File: config.mk
export PLATFORM = ihp-sg13g2
export DESIGN_NAME = frequency_meter
export DESIGN_NICKNAME = d
export VERILOG_FILES = /design/src/rtl/frequency_meter.sv
export SDC_FILE = /design/constraint.sdc
export NUM_CORES = 1
export LEC_CHECK = 0
export CORE_ASPECT_RATIO = 0.75
export CORE_UTILIZATION = 45
export DETAILED_ROUTE_END_ITERATION = 7
export DONT_BUFFER_PORTS = 1
export GPL_TIMING_DRIVEN = 0
export PLACE_DENSITY_LB_ADDON = 0.15
export SLEW_MARGIN = 20
export SYNTH_ARGS = -nofsm -noshare
export SYNTH_HDL_FRONTEND = slang
export SYNTH_SLANG_ARGS = --single-unit
File: constraint.sdc
create_clock -name clk -period 2 [get_ports clk]
set_input_delay 0.2 -clock clk [delete_from_list [all_inputs] [get_ports clk]]
set_output_delay 0.2 -clock clk [all_outputs]
set_load 0.03 [all_outputs]
File: src/rtl/frequency_meter.sv
`timescale 1ns/1ps
`default_nettype none
// ============================================================================
//  Module   : frequency_meter
//  Purpose  : Measures the period of an external pulse train in clk cycles and
//             converts it to a frequency in 0.1 kHz units with a sequential
//             restoring divider (one quotient bit per clock).
//  Revision : 1.0  initial release
// ============================================================================
module frequency_meter #(
    parameter int CLK_FREQ_KHZ = 100_000,
    parameter int MAX_PERIOD   = 200_000,
    parameter int BIT_WIDTH    = 32
) (
    input  logic                 clk,
    input  logic                 reset,
    input  logic                 pulse_in,
    output logic [15:0]          meas_freq,
    output logic [BIT_WIDTH-1:0] meas_period,
    output logic                 freq_valid,
    output logic                 timeout,
    output logic                 busy
);

    // Dividend of the conversion: clk frequency expressed in 0.1 kHz units
    localparam logic [BIT_WIDTH-1:0] c_TARGET     = BIT_WIDTH'(CLK_FREQ_KHZ * 10);
    localparam logic [BIT_WIDTH-1:0] c_MAX_PERIOD = BIT_WIDTH'(MAX_PERIOD);
    localparam logic [BIT_WIDTH-1:0] c_FREQ_MAX   = BIT_WIDTH'(16'hFFFF);
    localparam int                   c_IW         = $clog2(BIT_WIDTH);
    localparam logic [c_IW-1:0]      c_LAST_ITER  = c_IW'(BIT_WIDTH - 1);

    localparam logic [1:0] c_ST_ARM     = 2'd0;
    localparam logic [1:0] c_ST_MEASURE = 2'd1;
    localparam logic [1:0] c_ST_DIVIDE  = 2'd2;
    localparam logic [1:0] c_ST_DONE    = 2'd3;

    logic                 r_s1;
    logic                 r_s2;
    logic                 r_s3;
    logic                 w_rise;
    logic [BIT_WIDTH-1:0] r_cnt;
    logic [1:0]           r_state;
    logic [BIT_WIDTH-1:0] r_divisor;
    logic [BIT_WIDTH-1:0] r_dividend;
    logic [BIT_WIDTH-1:0] r_rem;
    logic [BIT_WIDTH-1:0] r_quot;
    logic [c_IW-1:0]      r_iter;
    logic [15:0]          r_meas_freq;
    logic [BIT_WIDTH-1:0] r_meas_period;
    logic                 r_freq_valid;
    logic                 r_timeout;
    logic                 r_busy;
    logic [BIT_WIDTH:0]   w_rem_shift;
    logic                 w_rem_ge;
    logic [BIT_WIDTH-1:0] w_rem_next;
    logic                 w_quot_sat;

    assign w_rise = r_s2 & ~r_s3;

    // One restoring-division step: shift the next dividend bit into the
    // remainder and subtract the divisor when it fits. The remainder after a
    // successful subtract is below the divisor, so BIT_WIDTH bits suffice.
    assign w_rem_shift = {r_rem, r_dividend[BIT_WIDTH-1]};
    assign w_rem_ge    = (w_rem_shift >= {1'b0, r_divisor});
    assign w_rem_next  = w_rem_ge ? (w_rem_shift[BIT_WIDTH-1:0] - r_divisor)
                                  : w_rem_shift[BIT_WIDTH-1:0];
    assign w_quot_sat  = (r_quot > c_FREQ_MAX);

    assign meas_freq   = r_meas_freq;
    assign meas_period = r_meas_period;
    assign freq_valid  = r_freq_valid;
    assign timeout     = r_timeout;
    assign busy        = r_busy;

    // Two-flop synchronizer plus one delay flop for rising-edge detection
    always_ff @(posedge clk or negedge reset) begin
        if (!reset) begin
            r_s1 <= 1'b0;
            r_s2 <= 1'b0;
            r_s3 <= 1'b0;
        end else begin
            r_s1 <= pulse_in;
            r_s2 <= r_s1;
            r_s3 <= r_s2;
        end
    end

    // Period counter: restarts at 1 on every rise, saturates at MAX_PERIOD
    always_ff @(posedge clk or negedge reset) begin
        if (!reset) begin
            r_cnt <= '0;
        end else if (w_rise) begin
            r_cnt <= BIT_WIDTH'(1);
        end else if (r_cnt < c_MAX_PERIOD) begin
            r_cnt <= r_cnt + BIT_WIDTH'(1);
        end
    end

    // Measurement FSM with the divider datapath and registered outputs
    always_ff @(posedge clk or negedge reset) begin
        if (!reset) begin
            r_state       <= c_ST_ARM;
            r_divisor     <= '0;
            r_dividend    <= '0;
            r_rem         <= '0;
            r_quot        <= '0;
            r_iter        <= '0;
            r_meas_freq   <= '0;
            r_meas_period <= '0;
            r_freq_valid  <= 1'b0;
            r_timeout     <= 1'b0;
            r_busy        <= 1'b0;
        end else begin
            r_freq_valid <= 1'b0;
            case (r_state)
                c_ST_ARM: begin
                    // First edge only opens the measurement window
                    if (w_rise) begin
                        r_state <= c_ST_MEASURE;
                    end
                end
                c_ST_MEASURE: begin
                    // A rise wins over a simultaneous counter saturation
                    if (w_rise) begin
                        r_divisor  <= r_cnt;
                        r_dividend <= c_TARGET;
                        r_rem      <= '0;
                        r_quot     <= '0;
                        r_iter     <= '0;
                        r_busy     <= 1'b1;
                        r_state    <= c_ST_DIVIDE;
                    end else if (r_cnt == c_MAX_PERIOD) begin
                        r_meas_freq   <= '0;
                        r_meas_period <= '0;
                        r_timeout     <= 1'b1;
                        r_freq_valid  <= 1'b1;
                        r_state       <= c_ST_ARM;
                    end
                end
                c_ST_DIVIDE: begin
                    r_rem      <= w_rem_next;
                    r_dividend <= {r_dividend[BIT_WIDTH-2:0], 1'b0};
                    r_quot     <= {r_quot[BIT_WIDTH-2:0], w_rem_ge};
                    r_iter     <= r_iter + c_IW'(1);
                    if (r_iter == c_LAST_ITER) begin
                        r_busy  <= 1'b0;
                        r_state <= c_ST_DONE;
                    end
                end
                c_ST_DONE: begin
                    // Period is published together with the frequency so all
                    // outputs change on the same strobe
                    r_meas_freq   <= w_quot_sat ? 16'hFFFF : r_quot[15:0];
                    r_meas_period <= r_divisor;
                    r_timeout     <= 1'b0;
                    r_freq_valid  <= 1'b1;
                    r_state       <= c_ST_MEASURE;
                end
                default: begin
                    r_state <= c_ST_ARM;
                end
            endcase
        end
    end

endmodule
`default_nettype wire

* Word-level counts from Yosys, hierarchy flattened
Index checks and enable logic that the tools add are counted.
** Storage, ports and cells
- Flip-flop bits (word level) :: 221
- Input bits :: 3
- Output and inout port bits :: 51
- Logic and storage cells :: 74
** Operators by class
- $add $sub $neg :: 3
- Magnitude comparators :: 3
- Equality and inequality tests :: 11
- Muxes and demuxes :: 31
- Bitwise operators :: 2
- Reduce and logical (&&, ||, !) cells :: 9
** Operators with widths (number)
- 32-bit one-hot mux with 2 select lines :: 4
- 32-bit two-way mux :: 7
- 16-bit two-way mux :: 3
- 33-bit by 32-bit >= comparator with 1-bit output :: 1
- 32-bit by 1-bit adder with 32-bit output (second input constant) :: 1
- 32-bit by 18-bit == test with 1-bit output (second input constant) :: 1
- 32-bit by 16-bit > comparator with 1-bit output (second input constant) :: 1
- 32-bit by 18-bit less-than comparator with 1-bit output (second input constant) :: 1
- 16-bit one-hot mux with 2 select lines :: 1
- 32-bit subtractor :: 1
- 2-bit != test (second input constant) :: 5
- 5-bit one-hot mux with 2 select lines :: 1
- 3-bit AND reduction :: 3
- 2-bit two-way mux :: 4
- 2-bit one-hot mux with 4 select lines :: 1
- 1-bit two-way mux :: 6
- 1-bit one-hot mux with 2 select lines :: 3
- 2-bit nonzero test :: 3
- 5-bit by 1-bit adder with 5-bit output (second input constant) :: 1
- 5-bit == test (second input constant) :: 1
- 5-bit two-way mux :: 1
- 2-bit == test (second input constant) :: 2
- 2-bit AND reduction :: 2
- 3-bit != test (second input constant) :: 1
- 4 further kinds :: 4

* Longest topological paths before layout
Gate-level depths: netlist of run 1.
- Depth after elaboration :: 4
- Mapped depth :: 15
- Gate-level depth less buffers :: 12

* Least setup slack after synthesis of run 1
OpenSTA, ideal clock, no wires.
- Path type :: reg2reg
- Start :: reg r_rem[13]
- End :: reg r_rem[29]
- Setup time :: 121 ps
- Arrival time :: 1907 ps
- Required time :: 1879 ps
- Slack :: -28 ps
- Stages on the path, launching flop included :: 14
- Path buffers :: 1
- Clock period less this slack :: 2028 ps
- Path through :: dfrbpq_1 > nor2b_2 > nor4_2 > and4_1 > and4_1 > nand3_1 > and2_2 > o21ai_1 > a21oi_1 > or4_1 > buf_8 > or4_2 > a21o_1 > nand4_1
** Between the ends
- Longest elaborated chain between the ends :: 3
- Elaborated cells between the ends (all ways) :: 4
- Those cells by class :: 1 x add/sub; 1 x order compare; 2 x mux
** RTL lines
- start: declaration :: RTL line 45 : logic [BIT_WIDTH-1:0] r_rem;
- start signal: assignment :: RTL line 141 : r_rem <= w_rem_next;
- 32-bit subtractor or 33-bit by 32-bit >= comparator with 1-bit output (tied branches) :: RTL line 65, 64
- 32-bit two-way mux (*) :: RTL line 65 : assign w_rem_next = w_rem_ge ? (w_rem_shift[BIT_WIDTH-1:0] - r_divisor)
- 32-bit one-hot mux with 2 select lines (*) :: RTL line 115 : case (r_state)
Mark *: on every way between the ends. The rest lies on a longest branch, timed or not.
A chain may end at the register's enable or synchronous reset.

* Worst setup path after layout of run 1
- Start :: reg r_divisor[1]
- End :: reg r_rem[24]
** Between the ends
- Longest elaborated chain between the ends :: 3
- Elaborated cells between the ends (all ways) :: 4
- Those cells by class :: 1 x add/sub; 1 x order compare; 2 x mux
** RTL lines
- start: declaration :: RTL line 43 : logic [BIT_WIDTH-1:0] r_divisor;
- start signal: assignment :: RTL line 125 : r_divisor <= r_cnt;
- 32-bit subtractor or 33-bit by 32-bit >= comparator with 1-bit output (tied branches) :: RTL line 65, 64
- 32-bit two-way mux (*) :: RTL line 65
- 32-bit one-hot mux with 2 select lines (*) :: RTL line 115
Marked as above.

==> results.toml, run 1 <==
[timing]
final.setup_skew_ps = 8.00
report.final.hold_viol_count = 0
finalWorstSetupSlack_ps = -377
fanout_violations = 0
worst-slew-pin-transition_ps = 555
rsz_0062_raised_after_global_routing = "true"
portion_of_the_clock_cycle_consumed_by_the_worst_path_in_the_final_layout_pct = 119
max_freq_mhz = 421
finalSetupViolCount = 33
max_slew_margin_pct = 77.9
post_layout_minimum_cycle_time_ps = 2380
report.final.slew_viol_count = 0

[global_route]
metal4_usage_pct = 0.155
grt.total_usage_pct = 8.66
gr-max-usage-layer = "Metal2"
globalRouteOverflowTotal = 0
first_global_vias = 9304
grt_use_metal2_pct = 18.0
grt.metal3_usage_pct = 16.6
grt_start_max_net_pins = 216
initial_antenna_violation_count = 0
global_route_wire_length_before_repair_um = 62700

[drt]
route.final.wire_length_um = 40300
wl_per_cell_um = 29.4
metal3WireLength_um = 20800
detail_route.vias_per_cell = 6.44
drc_errors = 0
first_iter_violations = 370
detailroute.wirelength.metal4_um = 781
drtPass1Iterations = 4
antenna_left = 0
drt-metal2-wl_um = 18700
route.vias.total = 8811

[synth]
syn_area_um2 = 20100
yosys.area.top_type = "dfrbpq_1"
netlist_instances = 1249
synthesis.nets = 1252
yosysTopAreaCellShare_pct = 52.5
syn-mean-instance-area_um2 = 16.1
ys.flop_type = "dfrbpq_1"
postSynthRegisterBits = 215
yosys-top-cells-area = "dfrbpq_1, o21ai_1, nand3_1"
synth_seq_area_share_pct = 52.5
synth.yosys.warnings = 1
yosysUniqueCellTypes = 38

[cts]
cts.reportedPaths.clkPinSlew_ps = 30
clock_latency_at_the_later_pin_of_the_worst_skew_pair_ps = 310
clock_sink_count = 215
clockBufferDepth = 3
clockRootBuffer = "buf_8"
cts-buffers-inserted = 32
h-tree-depth = 2
cts_tree = "done"

[worst_hold_path]
holdCritPathClass = "primary input to async pin"

[floorplan]
core.rowCount = 47
fp.coreArea_um2 = 43200
fp.dieH_um = 218
pin_count = 54
die_area_um2 = 60700
starting_utilization_of_the_core_area_pct = 46.4
well_tap_count = 0
die_width_um = 279

[critical_path]
critical_path_class = "register to register"
cp_max_fo = 7
worstPathRequired_ps = 2180
worstSetupStartpointType = "register"
critPathArrivalTime_ps = 2550
crit_path_end_kind = "register"

[pwr]
switching_share_pct = 28.5
leakage_nw = 1440
seqPwrFrac_pct = 45.9
power.internal_w = 0.0114
power.switching_w = 0.00455
pwr_per_cell_area_nw_per_um2 = 714
max-vdd-ir-drop_mv = 10.1
power_frac_comb_pct = 32.6
clock_group_share_of_total_power_pct = 21.5
totalPowerFinal_w = 0.0160

[layout]
number_of_nets_at_the_end_of_the_flow = 1372
antenna_cells_inserted = 0
syn_to_final_growth_pct = 11.5
post_route_cells_drive_above_1_share_pct = 8.91
fill_cells = 2389

[outcome]
failed_checks = "setup timing"
outcome = "complete, but fails checks"

[placement]
dp_hpwl_um = 29600
gp_congestion = 0.462
numPortBuffers = 0
place_ws_ps = -837

[run]
maxCapViolCount = 0
-- power groups by stage --
stage | clock [W] | combinational, W | sequential (W)
final | 0.00344 | 0.00521 | 0.00732
after global routing | 0.00364 | 0.00570 | 0.00739
after CTS | 0.00348 | 0.00516 | 0.00734
after detailed placement | 0 | 0.00455 | 0.00738
after global placement | 0 | 0.00425 | 0.00737
after floorplan | 0 | 0.00336 | 0.00728
-- layout by cell type, fill, tap and decap left out, drive strengths merged, types with 20 or more instances in the layout --
| master | netlist | layout |
|---|---|---|
| a21oi | 45 | 45 |
| a22oi | 26 | 26 |
| and2 | 32 | 32 |
| buf | 98 | 216 |
| dfrbpq | 215 | 215 |
| inv | 107 | 108 |
| nand2 | 112 | 112 |
| nand2b | 22 | 22 |
| nand3 | 111 | 111 |
| nor2 | 104 | 104 |
| nor2b | 20 | 20 |
| nor3 | 20 | 20 |
| nor4 | 22 | 22 |
| o21ai | 180 | 180 |
| xnor2 | 59 | 59 |
-- state kept, by name, summed over array words and instances, names as in the netlist --
name and cells:
busy 1, freq_valid 1, meas_freq 16, meas_period 32, r_cnt 32, r_dividend 26, r_divisor 32, r_iter 5
r_quot 32, r_rem 32, r_s1 1, r_s2 1, r_s3 1, r_state 2, timeout 1
-- synth_stat cells (2+ instances only) --
cell type,n
nand2_1,112
nor2b_2,4
and2_2,2
nor3_1,19
and2_1,30
or2_1,2
nor4_1,18
nor2_2,20
nor2b_1,16
nand2b_1,21
a221oi_1,8
nand3_1,111
xor2_1,14
buf_4,8
buf_1,78
nor2_1,84
o21ai_1,180
buf_2,3
nor4_2,4
or3_1,3
dfrbpq_1,215
and4_1,4
a21oi_1,44
nand4_1,17
a22oi_1,26
a21o_1,12
and3_1,7
buf_8,8
xnor2_1,59
or4_1,7
inv_1,106
-- metrics by stage --
step / cells / hold slack (ps) / setup TNS, ps / instance area (um2) / util [%]
2_1_floorplan: 1249 / 184 / 0 / 20100 / -
3_3_place_gp: 1249 / 184 / -16550 / 20100 / 46.4
3_5_place_dp: 1310 / 186 / -24120 / 20500 / 47.4
4_1_cts: 1364 / 120 / -11850 / 22300 / 51.5
5_1_grt: 1369 / 71.9 / -15300 / 22400 / 51.7
6_report: 1369 / 19.1 / -10370 / 22400 / 51.7
-- layout make-up --
| cell class | instances | area, um2 | share of cell area, % |
|---|---|---|---|
| inverters | 107 | 584 | 2.61 |
| plain buffers | 97 | 920 | 4.11 |
| flip-flops and latches | 215 | 10500 | 47.1 |
| clock inverters | 1 | 5.44 | 0.0243 |
| clock buffers | 33 | 1390 | 6.21 |
| multi-input cells | 829 | 8070 | 36.1 |
| repair buffers | 87 | 856 | 3.83 |
-- logic make-up (layout without fill, tap and decap cells) --
group	after synthesis	after routing	synth area share, %
AND/OR/NAND/NOR	485	485	21.6
AO/OA/AOI/OAI	271	271	13.0
flip-flops	215	215	52.5
buffers and inverters	205	325	7.62
XOR/XNOR	73	73	5.28
-- critical path: stages, from the launching register on --
cell      delay, ps
dfrbpq_2        200
nor2b_2         100
a221oi_1        180
nand4_1         220
nand4_1         100
buf_4           120
nand3_1         140
and2_2          130
o21ai_1         170
a21oi_1         110
or4_1           230
buf_8           120
buf_16           90
buf_8            70
nor4_2          120
o21ai_1          80
nand4_1          70
-- routing by layer --
layer / share of wire [%] / up-vias
Metal2: 46 / 4064
Metal5: 0 / -
Metal3: 52 / 139
Metal4: 1.9 / 0
Metal1: - / 4608
-- worst paths after layout --
path	start	end	slack [ps]	cells after the start
worst max-delay path	r_divisor[1]$_DFFE_PN0P_	r_rem[24]$_DFFE_PN0P_	-380	16
worst min-delay path	reset	meas_period[7]$_DFFE_PN0P_	20	0
worst max register to register	r_divisor[1]$_DFFE_PN0P_	r_rem[24]$_DFFE_PN0P_	-380	16
worst min register to register	r_s1$_DFF_PN0_	r_s2$_DFF_PN0_	190	0
max in group asynchronous	reset	r_s2$_DFF_PN0_	1730	0
min in group clk	r_s1$_DFF_PN0_	r_s2$_DFF_PN0_	190	0
-- timing repair --
action | 4_1_cts | 5_1_grt
pin swaps | 26 | 15
gates resized for setup | 34 | 10
setup buffers | 20 | 5
setup endpoints to repair | 44 | 70
hold buffers | 1 | 0
hold endpoints to repair | 1 | 0
No activity file was read; power rests on OpenSTA's default activity.
==> run 2, diff against run 1 <==
CELL_PAD_IN_SITES_DETAIL_PLACEMENT = 0   (was default)
CELL_PAD_IN_SITES_GLOBAL_PLACEMENT = 1   (was default)
==> run 2 against run 1 <==
The run still ends with setup timing unresolved; total power down 0.29%; setup slack better by 7.5 ps; clock skew up 2.9 ps; critical path type unchanged; final area about the same; worst hold slack worse by 3.2 ps; core utilization about the same; largest cell class unchanged.
==> results.toml, run 2 (same netlist as run 1, synthesis figures left out) <==
[outcome]
outcome = "complete, but fails checks"
failed_checks = "setup timing"

[critical_path]
reg2reg_setup_slack_ps = -370
timing.rr.end = "r_rem[5]$_DFFE_PN0P_"
cp_max_fo = 8
source_of_the_worst_register_to_register_timing_path = "r_rem[13]$_DFFE_PN0P_"
critical_path_class = "register to register"
critPathArrivalTime_ps = 2540
crit_path_end_kind = "register"
worstSetupStartpointType = "register"
reg2reg_depth = 15
worstPathRequired_ps = 2170

[layout]
ff_latch_area_um2 = 10500
multi_input_area_um2 = 8080
post_route_cells_drive_above_1_share_pct = 8.51
number_of_nets_at_the_end_of_the_flow = 1378
final_common_cell = "dfrbpq_1"
finalInstanceArea_um2 = 22400
final_cell_mix = "dfrbpq_1, o21ai_1, buf_1, nand2_1, nand3_1"
fill_cells = 2455
syn_to_final_growth_pct = 11.5
antenna_cells_inserted = 0

[timing]
post_layout_minimum_cycle_time_ps = 2370
portion_of_the_clock_cycle_consumed_by_the_worst_path_in_the_final_layout_pct = 118
rsz_0062_raised_after_global_routing = "true"
finalSetupViolCount = 33
final.setup_skew_ps = 10.9
max_freq_mhz = 422
worst-slew-pin-transition_ps = 583
fanout_violations = 0
max_slew_margin_pct = 76.8
setup_tns_ps = -10250
finalWorstSetupSlack_ps = -369
report.final.slew_viol_count = 0
report.final.hold_viol_count = 0

[floorplan]
fp.dieH_um = 218
die_area_um2 = 60700
core.rowCount = 47
starting_utilization_of_the_core_area_pct = 46.4
pin_count = 54
well_tap_count = 0
die_width_um = 279
fp.coreArea_um2 = 43200

[drt]
antenna_left = 0
drtPass1Iterations = 4
route.final.wire_length_um = 40900
drt-metal2-wl_um = 19000
detail_route.vias_per_cell = 6.42
route.vias.total = 8832
detailroute.wirelength.metal4_um = 665
wl_per_cell_um = 29.8
drc_errors = 0
metal3WireLength_um = 21300
first_iter_violations = 361
top_layer_used = "Metal4"

[cts]
cts.reportedPaths.clkPinSlew_ps = 30
clock_sink_count = 215
clockRootBuffer = "buf_8"
cts-buffers-inserted = 32
clock_latency_at_the_later_pin_of_the_worst_skew_pair_ps = 310
h-tree-depth = 2
cts_tree = "done"
clockBufferDepth = 3

[run]
maxCapViolCount = 0

[placement]
gp_congestion = 0.453
numPortBuffers = 0
detailed_place.area_um2 = 20500
dp_hpwl_um = 30000

[pwr]
power_frac_comb_pct = 32.2
switching_share_pct = 28.7
leakage_nw = 1430
pwr_per_cell_area_nw_per_um2 = 712
clock_group_share_of_total_power_pct = 21.7
power.switching_w = 0.00457
seqPwrFrac_pct = 46.0
max-vdd-ir-drop_mv = 10.6
totalPowerFinal_w = 0.0159
power.internal_w = 0.0113

[worst_hold_path]
holdCritPathClass = "primary input to async pin"

[global_route]
grt_start_max_net_pins = 216
initial_antenna_violation_count = 0
global_route_wire_length_before_repair_um = 63300
grt.total_usage_pct = 8.81
first_global_vias = 9383
globalRouteOverflowTotal = 0
## run 2: through the flow
stage / hold slack, ps / instances / util, % / setup WS (ps)
4_1_cts: 139 / 1366 / 51.5 / -419
3_5_place_dp: 188 / 1310 / 47.4 / -835
2_1_floorplan: 184 / 1249 / - / 5.70
3_3_place_gp: 186 / 1249 / 46.4 / -607
6_report: 16.0 / 1375 / 51.7 / -369
5_1_grt: 91.7 / 1375 / 51.7 / -587
## run 2: worst max path at each step
stage | startpoint | end | slack, ps | cells past startpoint
6_report | r_rem[13]$_DFFE_PN0P_ | r_rem[5]$_DFFE_PN0P_ | -370 | 15
4_1_cts | r_rem[0]$_DFFE_PN0P_ | r_rem[5]$_DFFE_PN0P_ | -420 | 16
3_3_place_gp | r_divisor[1]$_DFFE_PN0P_ | r_rem[25]$_DFFE_PN0P_ | -610 | 14
3_5_place_dp | r_dividend[31]$_DFFE_PN0P_ | r_rem[5]$_DFFE_PN0P_ | -840 | 15
2_1_floorplan | r_rem[12]$_DFFE_PN0P_ | r_rem[29]$_DFFE_PN0P_ | 6 | 14
5_1_grt | r_rem[0]$_DFFE_PN0P_ | r_rem[24]$_DFFE_PN0P_ | -590 | 16
## run 2: final cells by class
class | instances | area share, %
Clock buffer | 33 | 6.21
Sequential cell | 215 | 47.1
Buffer | 96 | 4.07
Timing Repair Buffer | 94 | 3.83
Multi-Input combinational cell | 829 | 36.1
Clock inverter | 1 | 0.0243
Inverter | 107 | 2.61
## run 2: what timing repair did
| item | 4_1_cts | 5_1_grt |
|---|---|---|
| setup buffers | 23 | 10 |
| hold buffers | 1 | 0 |
| pin swaps | 25 | 15 |
| hold endpoints to repair | 1 | 0 |
| gates cloned | 0 | 0 |
| gates resized for setup | 34 | 5 |
| endpoints found under the setup margin | 45 | 46 |
## run 2: worst max-delay path: stages, from the launching register on
cell,delay (ps)
dfrbpq_1,220
nor2b_2,140
nor4_2,150
and4_1,230
and4_1,180
nand3_1,150
and2_2,140
o21ai_1,170
a21oi_1,100
or4_1,230
buf_8,120
buf_16,80
buf_16,80
nor3_2,90
xnor2_1,70
o21ai_1,90
## run 2: power by group through the flow
stage               clock network, W  registers (W)  logic [W]
global placement                   0        0.00737    0.00429
floorplan                          0        0.00728    0.00336
global route                 0.00365        0.00740    0.00564
detailed placement                 0        0.00738    0.00456
finish                       0.00346        0.00733    0.00513
CTS                          0.00349        0.00734    0.00510
## run 2: per-layer routing
metal | vias up | GRT usage [%]
Metal1 | 4613 | -
Metal2 | 4100 | 18.3
Metal3 | 119 | 16.9
Metal4 | 0 | 0.0914
Metal5 | - | 0
==> run 3, diff against run 2 <==
ABC_AREA = 1   (was default)
==> run 3 against run 2 <==
Synthesized cell count decreased by 3.6%; the flow still finishes with violations (setup timing); highest routed layer unchanged; wire length decreased by 10%; non-clock buffer count decreased by 29.
==> results.toml, run 3 <==
[outcome]
outcome = "complete, but fails checks"
failed_checks = "setup timing"

[timing]
finalWorstSetupSlack_ps = -864
portion_of_the_clock_cycle_consumed_by_the_worst_path_in_the_final_layout_pct = 143
setup_tns_ps = -27040
report.final.hold_viol_count = 0
post_layout_minimum_cycle_time_ps = 2860
worst-slew-pin-transition_ps = 322
finalSetupViolCount = 33
final.setup_skew_ps = 11.8
rsz_0062_raised_after_global_routing = "true"
max_slew_margin_pct = 87.2
report.final.slew_viol_count = 0
fanout_violations = 0
max_freq_mhz = 349

[drt]
drt-metal2-wl_um = 17500
route.final.wire_length_um = 36700
drtPass1Iterations = 4
first_iter_violations = 318
antenna_left = 0
detail_route.vias_per_cell = 5.91
wl_per_cell_um = 27.3
metal3WireLength_um = 18900
route.vias.total = 7949
detailroute.wirelength.metal4_um = 285
drc_errors = 0

[synth]
yosysTopAreaCellShare_pct = 56.1
yosys-top-cells-area = "dfrbpq_1, nand2_1, o21ai_1"
ys.flop_type = "dfrbpq_1"
synth_compound_gate_area_share_pct = 13.0
post_synthesis_mux_area_share_pct = 0
syn_area_um2 = 18800
netlist_instances = 1204
synth_seq_area_share_pct = 56.1
synth.yosys.warnings = 1
yosysUniqueCellTypes = 29
postSynthRegisterBits = 215
syn-mean-instance-area_um2 = 15.6
synthesis.nets = 1207
synthMostInstantiatedCell = "nand2_1"
synth_comb_area_leader = "simple AND/OR/NAND/NOR gates"
synth_xor_area_share_pct = 2.47
yosys.area.top_type = "dfrbpq_1"
yosys.area_share.simple_pct = 20.1
synth.cells.most_frequent = "nand2_1, dfrbpq_1, o21ai_1, inv_1, nor2_1"

[placement]
place_ws_ps = -1590
gp_congestion = 0.460
dp_hpwl_um = 26700
numPortBuffers = 0

[cts]
clock_latency_at_the_later_pin_of_the_worst_skew_pair_ps = 310
clock_sink_count = 215
clockRootBuffer = "buf_8"
cts.reportedPaths.clkPinSlew_ps = 30
clockBufferDepth = 3
cts_tree = "done"
cts-buffers-inserted = 32
h-tree-depth = 2

[critical_path]
worstPathRequired_ps = 2180
critical_path_class = "register to register"
crit_path_max_incr_delay_ps = 180
worstSetupStartpointType = "register"
cpMaxStageDelayCell = "dfrbpq_2"
crit_path_end_kind = "register"
timing.critical_path.mode_cell = "nand2_2"
critPathArrivalTime_ps = 3040
cp_max_fo = 7

[pwr]
pwr_per_cell_area_nw_per_um2 = 778
seqPwrFrac_pct = 42.6
leakage_nw = 1340
switching_share_pct = 28.5
max-vdd-ir-drop_mv = 12.2
power_frac_comb_pct = 37.0
clock_group_share_of_total_power_pct = 20.5
power.internal_w = 0.0120
power.switching_w = 0.00479

[floorplan]
starting_utilization_of_the_core_area_pct = 45.9
die_area_um2 = 57400
core.rowCount = 46
die_width_um = 271
pin_count = 54
fp.coreArea_um2 = 40900
well_tap_count = 0
fp.dieH_um = 212

[global_route]
first_global_vias = 8516
globalRouteOverflowTotal = 0
grt_start_max_net_pins = 216
grt.total_usage_pct = 8.43
global_route_wire_length_before_repair_um = 56900
initial_antenna_violation_count = 0

[layout]
number_of_nets_at_the_end_of_the_flow = 1349
antenna_cells_inserted = 0
fill_cells = 2274
post_route_cells_drive_above_1_share_pct = 11.5
final_cell_mix = "nand2_1, dfrbpq_1, o21ai_1, inv_1, buf_1"
final_common_cell = "nand2_1"
syn_to_final_growth_pct = 14.9

[run]
maxCapViolCount = 0

[worst_hold_path]
holdCritPathClass = "primary input to async pin"
==> run 3: cell count changes after synthesis, sizes merged, moves of 31 or more <==
cell   change
xnor2     -37
nand2    +158
buf       -45
inv       +61
and2      -31
nand3     -93
==> run 3: power groups by stage <==
stage                     Clock (W)  Combinational [W]  Sequential (W)
after floorplan                   0            0.00341         0.00709
after global placement            0            0.00426         0.00719
after detailed placement          0            0.00459         0.00719
after CTS                   0.00348            0.00595         0.00715
after global routing        0.00364            0.00680         0.00721
final                       0.00343            0.00621         0.00714
==> run 3: repair_timing <==
item | 4_1_cts | 5_1_grt
hold endpoints to repair | 1 | 0
setup buffers | 64 | 10
pin swaps | 28 | 21
gates resized for setup | 50 | 19
hold buffers | 1 | 0
endpoints found under the setup margin | 54 | 74
==> run 3: cell families (layout without fill, tap and decap cells) <==
logic type | Yosys count | after routing
xor+xnor | 32 | 32
compound gates | 264 | 264
flops | 215 | 215
simple gates | 472 | 472
buf+inv | 221 | 363
==> run 3: final timing paths <==
path                                           from                           to  slack, ps  cells past startpoint
setup / recovery           r_divisor[2]$_DFFE_PN0P_        r_rem[28]$_DFFE_PN0P_       -860                     35
hold reg to reg                      r_s1$_DFF_PN0_               r_s2$_DFF_PN0_        190                      0
setup reg to reg           r_divisor[2]$_DFFE_PN0P_        r_rem[28]$_DFFE_PN0P_       -860                     35
min in group clk                     r_s1$_DFF_PN0_               r_s2$_DFF_PN0_        190                      0
hold / removal                                reset   r_dividend[18]$_DFFE_PN0P_         30                      0
max in group asynchronous                     reset  meas_period[25]$_DFFE_PN0P_       1820                      0
==> run 3: critical path: cells and delay by family, from the launching register on <==
kind | cells | cell delay [ps]
AO/OA/AOI/OAI | 5 | 520
buffers and inverters | 4 | 350
XOR/XNOR | 1 | 90
flip-flops | 1 | 180
AND/OR/NAND/NOR | 25 | 1590
==> run 3: layout make-up <==
cell class / count / area (um2) / area share, %
plain buffers: 52 / 655 / 3.04
clock buffers: 33 / 1390 / 6.43
multi-input cells: 768 / 6890 / 32.0
clock inverters: 1 / 5.44 / 0.0252
repair buffers: 109 / 1170 / 5.42
inverters: 168 / 918 / 4.26
flip-flops and latches: 215 / 10500 / 48.9
==> run 3: through the flow <==
| stage | hold slack, ps | total power [W] | instance area [um2] | util, % | instances |
|---|---|---|---|---|---|
| final | 27.0 | 0.0168 | 21600 | 52.8 | 1346 |
| after global routing | 109 | 0.0176 | 21600 | 52.8 | 1346 |
| after CTS | 110 | 0.0166 | 21400 | 52.4 | 1344 |
| after detailed placement | 184 | 0.0118 | 19200 | 47.0 | 1252 |
| after global placement | 186 | 0.0115 | 18900 | 46.1 | 1204 |
| after floorplan | 184 | 0.0105 | 18900 | - | 1204 |
==> run 3: routing by layer <==
metal,track usage (%),share of wire (%),up-vias
Metal1,-,-,4281
Metal5,0,0,-
Metal4,0,0.78,0
Metal3,16.0,52,47
Metal2,17.8,48,3621
